===== src/rtl/reg_pkg.sv =====
// Shared register-file definitions: geometry, reserved addresses and loader states.
package reg_pkg;

    localparam int REG_PW      = 4;
    localparam int REG_DW      = 8;
    localparam int STATUS_ADDR = 3;
    localparam int ACC_ADDR    = 0;

    typedef logic [REG_PW-1:0] reg_addr_t;

    typedef enum logic [1:0] {
        IDLE,
        LOAD,
        FLUSH,
        DONE
    } ld_state_t;

endpackage


===== src/rtl/reg_addr_seq.sv =====
// Loader address sequencing: start-address fixup and wrap/skip increment.
// Pure combinational so it can be unit tested on its own.
module reg_addr_seq
    import reg_pkg::*;
#(
    parameter int PW        = REG_PW,
    parameter int SKIP_EN   = 1,
    parameter int SKIP_ADDR = STATUS_ADDR
) (
    input  logic [PW-1:0] first_addr,
    input  logic [PW-1:0] cur_addr,
    output logic [PW-1:0] start_addr,
    output logic [PW-1:0] next_addr
);

    localparam logic [PW-1:0] SKIP_A    = PW'(SKIP_ADDR);
    localparam logic [PW-1:0] SKIP_NEXT = SKIP_A + PW'(1);
    localparam bit            SKIP_ON   = (SKIP_EN != 0);

    logic [PW-1:0] inc_addr;

    // Both the start and the increment land one past the skipped slot, so a
    // skip never costs a byte or a cycle.
    always_comb begin
        inc_addr   = cur_addr + PW'(1);
        start_addr = (SKIP_ON && (first_addr == SKIP_A)) ? SKIP_NEXT : first_addr;
        next_addr  = (SKIP_ON && (inc_addr == SKIP_A))   ? SKIP_NEXT : inc_addr;
    end

endmodule


===== src/rtl/reg_loader.sv =====
// Stream-to-register-file preloader: writes a block of consecutive registers
// from a valid/ready byte stream, stepping over the status register.
//
// state | meaning
// IDLE  | waiting for go; parameters latched on go
// LOAD  | accepting bytes, one write issued per transfer
// FLUSH | last write on the port, no more bytes accepted
// DONE  | one-cycle done pulse
module reg_loader
    import reg_pkg::*;
#(
    parameter int PW        = REG_PW,
    parameter int SKIP_EN   = 1,
    parameter int SKIP_ADDR = STATUS_ADDR
) (
    input  logic          clk,
    input  logic          reset,
    input  logic          go,
    input  logic [PW-1:0] first_addr,
    input  logic [PW:0]   count,
    input  logic          in_valid,
    input  logic [7:0]    in_data,
    output logic          in_ready,
    output logic          wr_en,
    output logic [PW-1:0] wr_addr,
    output logic [7:0]    dat_in,
    output logic          busy,
    output logic          done,
    output logic [7:0]    checksum
);

    localparam int          NREG    = 2 ** PW;
    localparam logic [PW:0] MAX_CNT = (PW+1)'(NREG - ((SKIP_EN != 0) ? 1 : 0));

    ld_state_t     state;
    logic [PW-1:0] addr;
    logic [PW-1:0] start_addr;
    logic [PW-1:0] next_addr;
    logic [PW:0]   remaining;
    logic [PW:0]   eff_count;
    logic          xfer;

    reg_addr_seq #(
        .PW        (PW),
        .SKIP_EN   (SKIP_EN),
        .SKIP_ADDR (SKIP_ADDR)
    ) u_addr_seq (
        .first_addr (first_addr),
        .cur_addr   (addr),
        .start_addr (start_addr),
        .next_addr  (next_addr)
    );

    // With the skip active there is one fewer writable slot than NREG.
    assign eff_count = (count > MAX_CNT) ? MAX_CNT : count;

    // Handshake and status decode from the state register only, never from in_valid.
    assign in_ready = (state == LOAD);
    assign busy     = (state != IDLE);
    assign done     = (state == DONE);
    assign xfer     = in_valid & in_ready;

    always_ff @(posedge clk or posedge reset) begin
        if (reset) begin
            state     <= IDLE;
            addr      <= '0;
            remaining <= '0;
            wr_en     <= 1'b0;
            wr_addr   <= '0;
            dat_in    <= '0;
            checksum  <= '0;
        end else begin
            wr_en <= 1'b0;
            case (state)
                IDLE: begin
                    if (go) begin
                        addr      <= start_addr;
                        remaining <= eff_count;
                        checksum  <= '0;
                        state     <= (eff_count != '0) ? LOAD : DONE;
                    end
                end
                LOAD: begin
                    if (xfer) begin
                        wr_en     <= 1'b1;
                        wr_addr   <= addr;
                        dat_in    <= in_data;
                        checksum  <= checksum ^ in_data;
                        addr      <= next_addr;
                        remaining <= remaining - (PW+1)'(1);
                        if (remaining == (PW+1)'(1)) begin
                            state <= FLUSH;
                        end
                    end
                end
                FLUSH: begin
                    state <= DONE;
                end
                DONE: begin
                    state <= IDLE;
                end
                default: begin
                    state <= IDLE;
                end
            endcase
        end
    end

endmodule


===== config.mk =====
export PLATFORM = asap7
export DESIGN_NAME = reg_loader
export DESIGN_NICKNAME = d
export VERILOG_FILES = /design/src/rtl/reg_pkg.sv /design/src/rtl/reg_addr_seq.sv /design/src/rtl/reg_loader.sv
export SDC_FILE = /design/constraint.sdc
export NUM_CORES = 1
export LEC_CHECK = 0
export BUFFER_PORTS_ARGS = -buffer_cell BUFx2_ASAP7_75t_R
export CORE_ASPECT_RATIO = 0.8
export CORE_MARGIN = 2.5
export CORE_UTILIZATION = 55
export CORNER = TC
export CTS_CLUSTER_SIZE = 16
export DETAILED_ROUTE_END_ITERATION = 12
export PLACE_DENSITY = 0.81
export SETUP_SLACK_MARGIN = 10.0
export SLEW_MARGIN = 30
export SYNTH_ARGS = -nofsm -noshare
export SYNTH_HDL_FRONTEND = slang
export SYNTH_HIERARCHICAL = 1
export SYNTH_MINIMUM_KEEP_SIZE = 0
export SYNTH_SLANG_ARGS = --single-unit

===== constraint.sdc =====
# times in ps, capacitances in fF
create_clock -name clk -period 260 [get_ports clk]
set_input_delay 26 -clock clk [delete_from_list [all_inputs] [get_ports clk]]
set_output_delay 26 -clock clk [all_outputs]
set_load 0.5 [all_outputs]

==> results_dict.tcl, run 1 <==
set metrics [dict create \
    top_level_ports 45 \
    synthMostInstantiatedCell "INVx1" \
    startpoint_type "flop" \
    worstPathRequired_ps 234 \
    hold_viol_final 0 \
    synth_area_leaders "DFFASRHQNx1 (45%), INVx1 (7.6%), AO21x1 (7.5%), OA21x2 (7.2%), NAND2x1 (5.2%)" \
    clk_path_buf_depth 2 \
    viasPerCell 5.95 \
    core-area_um2 46.2 \
    nets 313 \
    setup.worst_path.end_class "primary output" \
    synth_area_leader_cell "DFFASRHQNx1" \
    status "finished clean" \
    h-tree-depth 2 \
    syn2layout_area_growth_pct 24.3 \
    path_clk_slew_ps 31 \
    pwr-share-seq_pct 35.9 \
    rsz0062_at_grt "yes" \
    min_path_type "primary input to asynchronous set/reset pin" \
    fin_tns_setup_ps 0 \
    grt_pass1_wl_um 862 \
    netlist_instances 209 \
    numPortBuffers 44 \
    drtPass1Iterations 4 \
    ys_types 33 \
    cts_tree "built" \
    intPower_uw 518 \
    die_h_um 11.3 \
    cts_hold_buffers 0 \
    drc_errors 0 \
    netSwitchingFraction_pct 35.2 \
    crit_type "flop to primary output" \
    dieArea_um2 144 \
    p_leak_nw 22.5 \
    initial_core_util_pct 58.2 \
    power_density_nw_per_um2 23900 \
    fmax_mhz 4120 \
    wl_m4_um 73 \
    vias 2006 \
    wl_um 526 \
    clkPwrFrac_pct 10.9 \
    fin_util_pct 72.3 \
    ys_ff_latch 32 \
    yosysTopAreaCellShare_pct 45.1 \
    synth_common_cells "INVx1 (47), DFFASRHQNx1 (32), AO21x1 (23)" \
    clock-root-buffer "BUFx2" \
    power_frac_comb_pct 53.1 \
    drive_gt1_share_pct 35.5 \
    synth_xor_area_share_pct 0.651 \
    n_antenna_cell 0 \
    gp_congestion 0.521 \
    switchingPower_uw 282 \
    syn_avg_cell_area_um2 0.129 \
    worstPathArrival_ps 217 \
    skew_ps 3.86 \
    grt_max_degree 33 \
    wire_per_inst_um 1.56 \
    cp_max_fo 22 \
    grt_overflow 0 \
    timing.final.crit_share_pct 93.4 \
    drv_slew 0 \
    numCtsBuffers 5 \
    synth_fa_ha_area_share_pct 0 \
    worstSkewPairLatency_ps 51 \
    ant_nets 0 \
    syn-cell-area_um2 26.9 \
    dp_hpwl_um 426 \
    slew_headroom_pct 70.8 \
    cts.sinks 32 \
    die_width_um 12.8 \
    synth-compound-area-share_pct 22.2 \
    maxCapViolCount 0 \
    synth_comb_area_leader "compound AO/OA/AOI/OAI gates" \
    synthArstFlopShare_pct 100 \
    ys.flop_type "DFFASRHQNx1" \
    setup_viol 0 \
    worst_pin_slew_ps 93.3 \
    drt-m2-wl_um 193 \
    wl_m3_um 235 \
    grt_pass1_vias 1837 \
    period_minus_slack_ps 243 \
    rows 22 \
    yosys.area_share.simple_pct 20.1 \
    ys_warn_count 33 \
    vdd_drop_max_mv 8.04 \
    drt_iter0_markers 42 \
    gr-usage-all-layers_pct 4.55 \
    ys_seq_area_share_pct 45.1 \
    total_power_uw 799 \
]
## per-stage QoR
step	area [um2]	hold WS (ps)	std cells	setup slack, ps
detailed placement	32.5	62.3	327	24.0
global placement	32.5	60.4	327	28.8
floorplan	28.2	46.1	240	19.9
global route	33.4	3.73	337	7.99
CTS	33.2	4.87	335	10.9
finish	33.4	3.29	337	17.2
## sequential cells by signal (all words and copies together) (netlist names)
name and count:
checksum 8, state 2, dat_in 8, remaining 5, wr_addr 4, wr_en 1
addr 4
## kinds of logic (layout without fill, tap and decap cells)
family,after synthesis,in the layout
buf+inv,58,111
compound gates,58,58
xor+xnor,1,1
flops,32,32
other cells,1,32
simple gates,59,59
## cell usage in the layout (no fill, tap or decap), types with 4 or more instances in the layout
cell / synthesis / layout
AND3x1: 12 / 12
AND3x2: 5 / 5
AO21x1: 23 / 23
BUFx2: 3 / 50
BUFx3: 3 / 7
DFFASRHQNx1: 32 / 32
INVx1: 47 / 47
NAND2x1: 16 / 16
OA211x2: 4 / 4
OA21x2: 19 / 19
OR2x2: 4 / 4
OR3x1: 10 / 10
TIEHIx1: 1 / 32
## layout make-up
class                   instances  area (um2)
tie cells                      32        1.40
fillers                       260        12.8
inverters                      50        2.27
repair buffers                 53        4.08
flip-flops and latches         32        12.1
clock buffers                   7       0.612
clock inverters                 1      0.0875
well taps                      44        1.28
multi-input cells             118        11.5
## critical path, cell delays in order, from the launching register on
cell         delay [ps]
DFFASRHQNx1          73
BUFx6f               34
NAND2x1              18
INVx1                17
BUFx2                23
## worst paths after layout
| path | startpoint | to | slack, ps | cells after the start |
|---|---|---|---|---|
| setup / recovery | state[1] | in_ready | 17 | 4 |
| hold / removal | reset | dat_in[1] | 3 | 3 |
| setup reg to reg | state[0] | wr_addr[3] | 19 | 4 |
| hold reg to reg | remaining[3] | remaining[3] | 60 | 1 |
| max in group asynchronous | reset | checksum[5] | 226 | 3 |
| min in group clk | in_data[1] | dat_in[1] | 6 | 4 |
## power groups by stage
| stage | clock, mW | sequential [mW] | combinational, mW |
|---|---|---|---|
| global route | 0.0926 | 0.291 | 0.450 |
| CTS | 0.0882 | 0.288 | 0.423 |
| detailed placement | 0 | 0.293 | 0.421 |
| floorplan | 0 | 0.286 | 0.336 |
| finish | 0.0874 | 0.287 | 0.425 |
| global placement | 0 | 0.291 | 0.419 |
## layer usage
metal / GRT usage (%) / part of all wire (%)
M2: 10.2 / 37
M3: 8.37 / 45
M4: 2.31 / 14
M5: 1.38 / 4.4
M6: 0 / 0
M7: 0 / 0
## timing repair
item / 4_1_cts / 5_1_grt
setup endpoints to repair: 1 / 6
setup buffers: 0 / 2
gates resized for setup: 1 / 3
No activity file was read; power rests on OpenSTA's default activity.
==> run 2, diff against run 1 <==
- CORE_UTILIZATION: 55 -> 57
- CTS_BUF_LIST: unset -> BUFx4_ASAP7_75t_R BUFx8_ASAP7_75t_R
- PLACE_DENSITY: 0.81 -> 0.84
==> run 2 against run 1 <==
  * Clock power grew 0.6%
  * Sequential share of layout area about the same
  * Total power rose by 0.87%
  * Die area fell by 2.1%
  * Critical path depth unchanged
  * Global-route usage up 0.23 points
  * Critical endpoint is now addr[2]
  * Largest cell class unchanged
==> results_dict.tcl, run 2 (synthesis gave the netlist of run 1 again) <==
set metrics [dict create \
    numPortBuffers 44 \
    netSwitchingFraction_pct 34.9 \
    switchingPower_uw 282 \
    worstSkewPairLatency_ps 53 \
    worstPathRequired_ps 297 \
    vdd_drop_max_mv 8.34 \
    hold_viol_final 0 \
    intPower_uw 525 \
    clock-root-buffer "BUFx4" \
    fin_util_pct 74.0 \
    worst_pin_slew_ps 93.0 \
    drt_iter0_markers 64 \
    rr_startpoint "state[0]" \
    vias 2078 \
    startpoint_type "flop" \
    final-seq-area_um2 12.1 \
    clk_path_buf_depth 2 \
    rsz0062_at_grt "yes" \
    initial_core_util_pct 59.4 \
    skew_ps 2.23 \
    slew_headroom_pct 70.9 \
    largest_registers "checksum (8), dat_in (8), remaining (5)" \
    setup.worst_path.end_class "flop" \
    top_level_ports 45 \
    numCtsBuffers 5 \
    use_m2_pct 10.1 \
    cts.sinks 32 \
    cp_max_fo 7 \
    power_frac_comb_pct 53.2 \
    nets 314 \
    maxCapViolCount 0 \
    cts_hold_buffers 0 \
    path_clk_slew_ps 19 \
    status "finished clean" \
    dp_hpwl_um 442 \
    dieArea_um2 141 \
    drc_errors 0 \
    grt_pass1_wl_um 889 \
    fillers 254 \
    drv_slew 0 \
    core-area_um2 45.2 \
    timing.final.crit_share_pct 93.7 \
    gp_congestion 0.535 \
    setup_viol 0 \
    multi_input_area_um2 11.5 \
    grt_max_degree 33 \
    min_path_type "primary input to asynchronous set/reset pin" \
    fin_tns_setup_ps 0 \
    power_density_nw_per_um2 24100 \
    stdcell_count 337 \
    pwr-share-seq_pct 35.9 \
    syn2layout_area_growth_pct 24.4 \
    drtPass1Iterations 2 \
    grt_use_m4_pct 2.42 \
    gr-usage-all-layers_pct 4.78 \
    grt_use_m3_pct 9.15 \
    cts_tree "built" \
    design_area_um2 33.4 \
    die_width_um 12.7 \
    placed_area_um2 32.5 \
    clkPwrFrac_pct 10.9 \
    rows 22 \
    viasPerCell 6.17 \
    final_common_cell "INVx1" \
    period_minus_slack_ps 244 \
    final_cell_mix "INVx1 (47), BUFx2 (44), DFFASRHQNx1 (32), TIEHIx1 (32), AO21x1 (23)" \
    grt_pass1_vias 1852 \
    h-tree-depth 2 \
    n_antenna_cell 0 \
    worstPathArrival_ps 280 \
    p_leak_nw 22.6 \
    die_h_um 11.1 \
    grt_overflow 0 \
    busiest_layer "M2" \
    wire_per_inst_um 1.63 \
    drive_gt1_share_pct 35.5 \
    ant_nets 0 \
    dp_cells 327 \
    worstSetupStartpoint "state[0]" \
    fmax_mhz 4100 \
    crit_type "flop to flop" \
    wl_um 550 \
]
## run 2: cell count changes in the layout (fill, tap and decap cells not counted)
| cell | previous run | this run |
|---|---|---|
| BUFx2 | 50 | 44 |
| BUFx4 | 0 | 6 |
| BUFx3 | 7 | 9 |
| BUFx4f | 1 | 0 |
| BUFx8 | 1 | 0 |
| INVx2 | 1 | 2 |
| INVx4 | 2 | 1 |
## run 2: path summary, 6_finish.rpt
kind                                      to  slack, ps  depth (start not counted)
worst min register to register  remaining[3]         62                          1
worst max-delay path                 addr[2]         16                          4
worst max register to register       addr[2]         16                          4
worst min-delay path              wr_addr[0]          4                          3
min in group clk                   dat_in[1]          7                          4
max in group asynchronous       remaining[0]        228                          3
## run 2: routing by layer
| metal | routed length [um] | vias to the layer above |
|---|---|---|
| M1 | - | 809 |
| M2 | 186 | 1081 |
| M3 | 269 | 153 |
| M4 | 67 | 35 |
| M5 | 27 | 0 |
| M6 | 0 | 0 |
| M7 | 0 | - |
## run 2: power groups by stage
| stage | Clock, mW | Combinational [mW] | Sequential, mW |
|---|---|---|---|
| 2_1_floorplan | 0 | 0.336 | 0.286 |
| 3_3_place_gp | 0 | 0.418 | 0.291 |
| 3_5_place_dp | 0 | 0.422 | 0.293 |
| 4_1_cts | 0.0885 | 0.424 | 0.289 |
| 5_1_grt | 0.0936 | 0.454 | 0.293 |
| 6_report | 0.0879 | 0.429 | 0.290 |
## run 2: what timing repair did
item	4_1_cts	5_1_grt
setup endpoints to repair	1	1
resized for setup	1	2
setup buffers	0	3
## run 2: layout make-up
class / instances / area share, %
inverters: 50 / 6.80
repair buffers: 54 / 12.4
multi-input cells: 118 / 34.5
well taps: 44 / 3.84
clock inverters: 1 / 0.174
tie cells: 32 / 4.18
flip-flops and latches: 32 / 36.3
clock buffers: 6 / 1.83
## run 2: critical path: stages, from the launching register on
cell and delay, ps:
DFFASRHQNx1 79, AND2x4 34, AO21x1 37, NAND2x1 41, OA21x2 34
## run 2: through the flow
step | hold slack, ps | total power, mW | setup slack (ps)
final | 4.08 | 0.806 | 16.4
after global routing | 4.89 | 0.840 | 9.90
after CTS | 5.59 | 0.802 | 12.5
after detailed placement | 62.3 | 0.715 | 22.5
after global placement | 60.4 | 0.710 | 26.7
after floorplan | 46.1 | 0.622 | 19.9
==> run 3, diff against run 2 <==
- CORE_UTILIZATION: 57 -> 51
- PLACE_DENSITY: 0.84 -> 0.79
- clock period: 260 -> 210 ps (I/O delays scaled with it)
==> run 3 against run 2 <==
  * The flow now finishes with violations (negative setup slack)
  * Clock-buffer cell count is 1 higher
  * Sequential share of layout area is 4.2 points lower
  * Total power is 42% higher
==> results_dict.tcl, run 3 (synthesis gave the netlist of run 1 again) <==
set metrics [dict create \
    status "finished, violations left" \
    violations "negative setup slack" \
    dieArea_um2 151 \
    drt_iter0_markers 49 \
    n_antenna_cell 0 \
    setup_ws_ps -24.7 \
    die_width_um 13.1 \
    clk_path_buf_depth 2 \
    wire_per_inst_um 1.67 \
    rsz0062_at_grt "yes" \
    grt_overflow 0 \
    startpoint_type "flop" \
    vdd_drop_max_mv 11.8 \
    die_h_um 11.5 \
    cp_common_cell "BUFx3" \
    numPortBuffers 44 \
    fin_tns_setup_ps -582 \
    cts_tree "built" \
    switchingPower_uw 389 \
    syn2layout_area_growth_pct 40.5 \
    final_cell_mix "BUFx2 (49), INVx1 (44), DFFASRHQNx1 (32), TIEHIx1 (32), BUFx3 (30)" \
    setup.worst_path.end_class "flop" \
    drtPass1Iterations 2 \
    grt_max_degree 33 \
    vias 2256 \
    clock-root-buffer "BUFx4" \
    cts.sinks 32 \
    netSwitchingFraction_pct 33.9 \
    slowest_delay_ps 70 \
    path_cells "BUFx3 > OR3x2 > INVx3 > BUFx3 > OA21x2" \
    drv_slew 0 \
    place_ws_ps -22.8 \
    worstSkewPairLatency_ps 55 \
    wl_um 629 \
    final_common_cell "BUFx2" \
    setup_viol 33 \
    power_frac_comb_pct 57.8 \
    hold_viol_final 0 \
    p_leak_nw 29.3 \
    gr-usage-all-layers_pct 5.04 \
    viasPerCell 6.00 \
    nets 350 \
    min_path_type "primary input to flop" \
    cp_slowest_cell "DFFASRHQNx1" \
    pwr-share-seq_pct 30.6 \
    gp_congestion 0.522 \
    cp_max_fo 9 \
    worstPathArrival_ps 273 \
    drc_errors 0 \
    clkPwrFrac_pct 11.6 \
    rows 23 \
    path_clk_slew_ps 21 \
    initial_core_util_pct 53.8 \
    maxCapViolCount 0 \
    core-area_um2 50.0 \
    skew_ps 3.07 \
    intPower_uw 759 \
    worst_pin_slew_ps 97.7 \
    timing.final.crit_share_pct 112 \
    grt_pass1_vias 2102 \
    drive_gt1_share_pct 45.2 \
    slew_headroom_pct 69.5 \
    grt_pass1_wl_um 999 \
    fmax_mhz 4260 \
    period_minus_slack_ps 235 \
    h-tree-depth 2 \
    top_level_ports 45 \
    power_density_nw_per_um2 30400 \
    crit_type "flop to flop" \
    dp_hpwl_um 452 \
    largest_registers "checksum (8), dat_in (8), remaining (5)" \
    worstPathRequired_ps 248 \
    ant_nets 0 \
    numCtsBuffers 5 \
]
[run 3: area by class of cell]
class	instances	area (um2)
Sequential cell	32	12.1
Multi-Input combinational cell	118	11.8
Clock buffer	7	0.787
Tie cell	32	1.40
Tap cell	46	1.34
Inverter	50	2.33
Clock inverter	1	0.0875
Timing Repair Buffer	89	7.83
Fill cell	265	12.2
Timing Repair inverter	1	0.0729
[run 3: timing repair]
action	4_1_cts	5_1_grt
hold buffers	5	3
setup buffers	9	0
endpoints found under the hold margin	9	3
gates cloned	1	0
setup endpoints to repair	34	33
pin swaps	10	3
gates resized for setup	24	3
[run 3: stage by stage]
step                      hold WS, ps  cells  util (%)  total power [mW]  instance area [um2]
after floorplan                  41.1    240         -             0.769                 28.2
after global placement           60.4    350      69.0             0.954                 34.5
after detailed placement         61.1    350      69.0             0.960                 34.5
after CTS                       0.445    373      74.8              1.14                 37.4
after global routing            0.780    376      75.6              1.20                 37.8
final                            1.95    376      75.6              1.15                 37.8
[run 3: worst max-delay path, delay by kind of cell (launching register included)]
| kind | cells | cell delay [ps] |
|---|---|---|
| AOI/OAI and AO/OA | 1 | 20 |
| buffers and inverters | 3 | 79 |
| DFF | 1 | 70 |
| and+or+nand+nor | 1 | 47 |
[run 3: final timing paths]
| kind | start | endpoint | slack, ps | cells after the start |
|---|---|---|---|---|
| min in group asynchronous | reset | wr_addr[1] | 16 | 4 |
| setup reg to reg | state[0] | dat_in[0] | -25 | 5 |
| setup / recovery | state[0] | dat_in[0] | -25 | 5 |
| hold reg to reg | remaining[3] | remaining[3] | 62 | 1 |
| hold / removal | count[1] | remaining[1] | 2 | 4 |
| max in group asynchronous | reset | state[0] | 166 | 4 |
[run 3: power groups by stage]
stage                     sequential, mW  combinational [mW]  clock, mW
after floorplan                    0.354               0.414          0
after global placement             0.355               0.599          0
after detailed placement           0.357               0.603          0
after CTS                          0.350               0.658      0.134
after global routing               0.356               0.698      0.142
final                              0.351               0.663      0.133
[run 3: per-layer routing]
metal / global-route usage, % / vias to the layer above / wire (um)
M7: 0 / - / 0
M6: 0 / 0 / 0
M5: 2.02 / 0 / 31
M4: 1.99 / 33 / 62
M3: 9.97 / 138 / 304
M2: 10.5 / 1204 / 230
M1: - / 881 / -
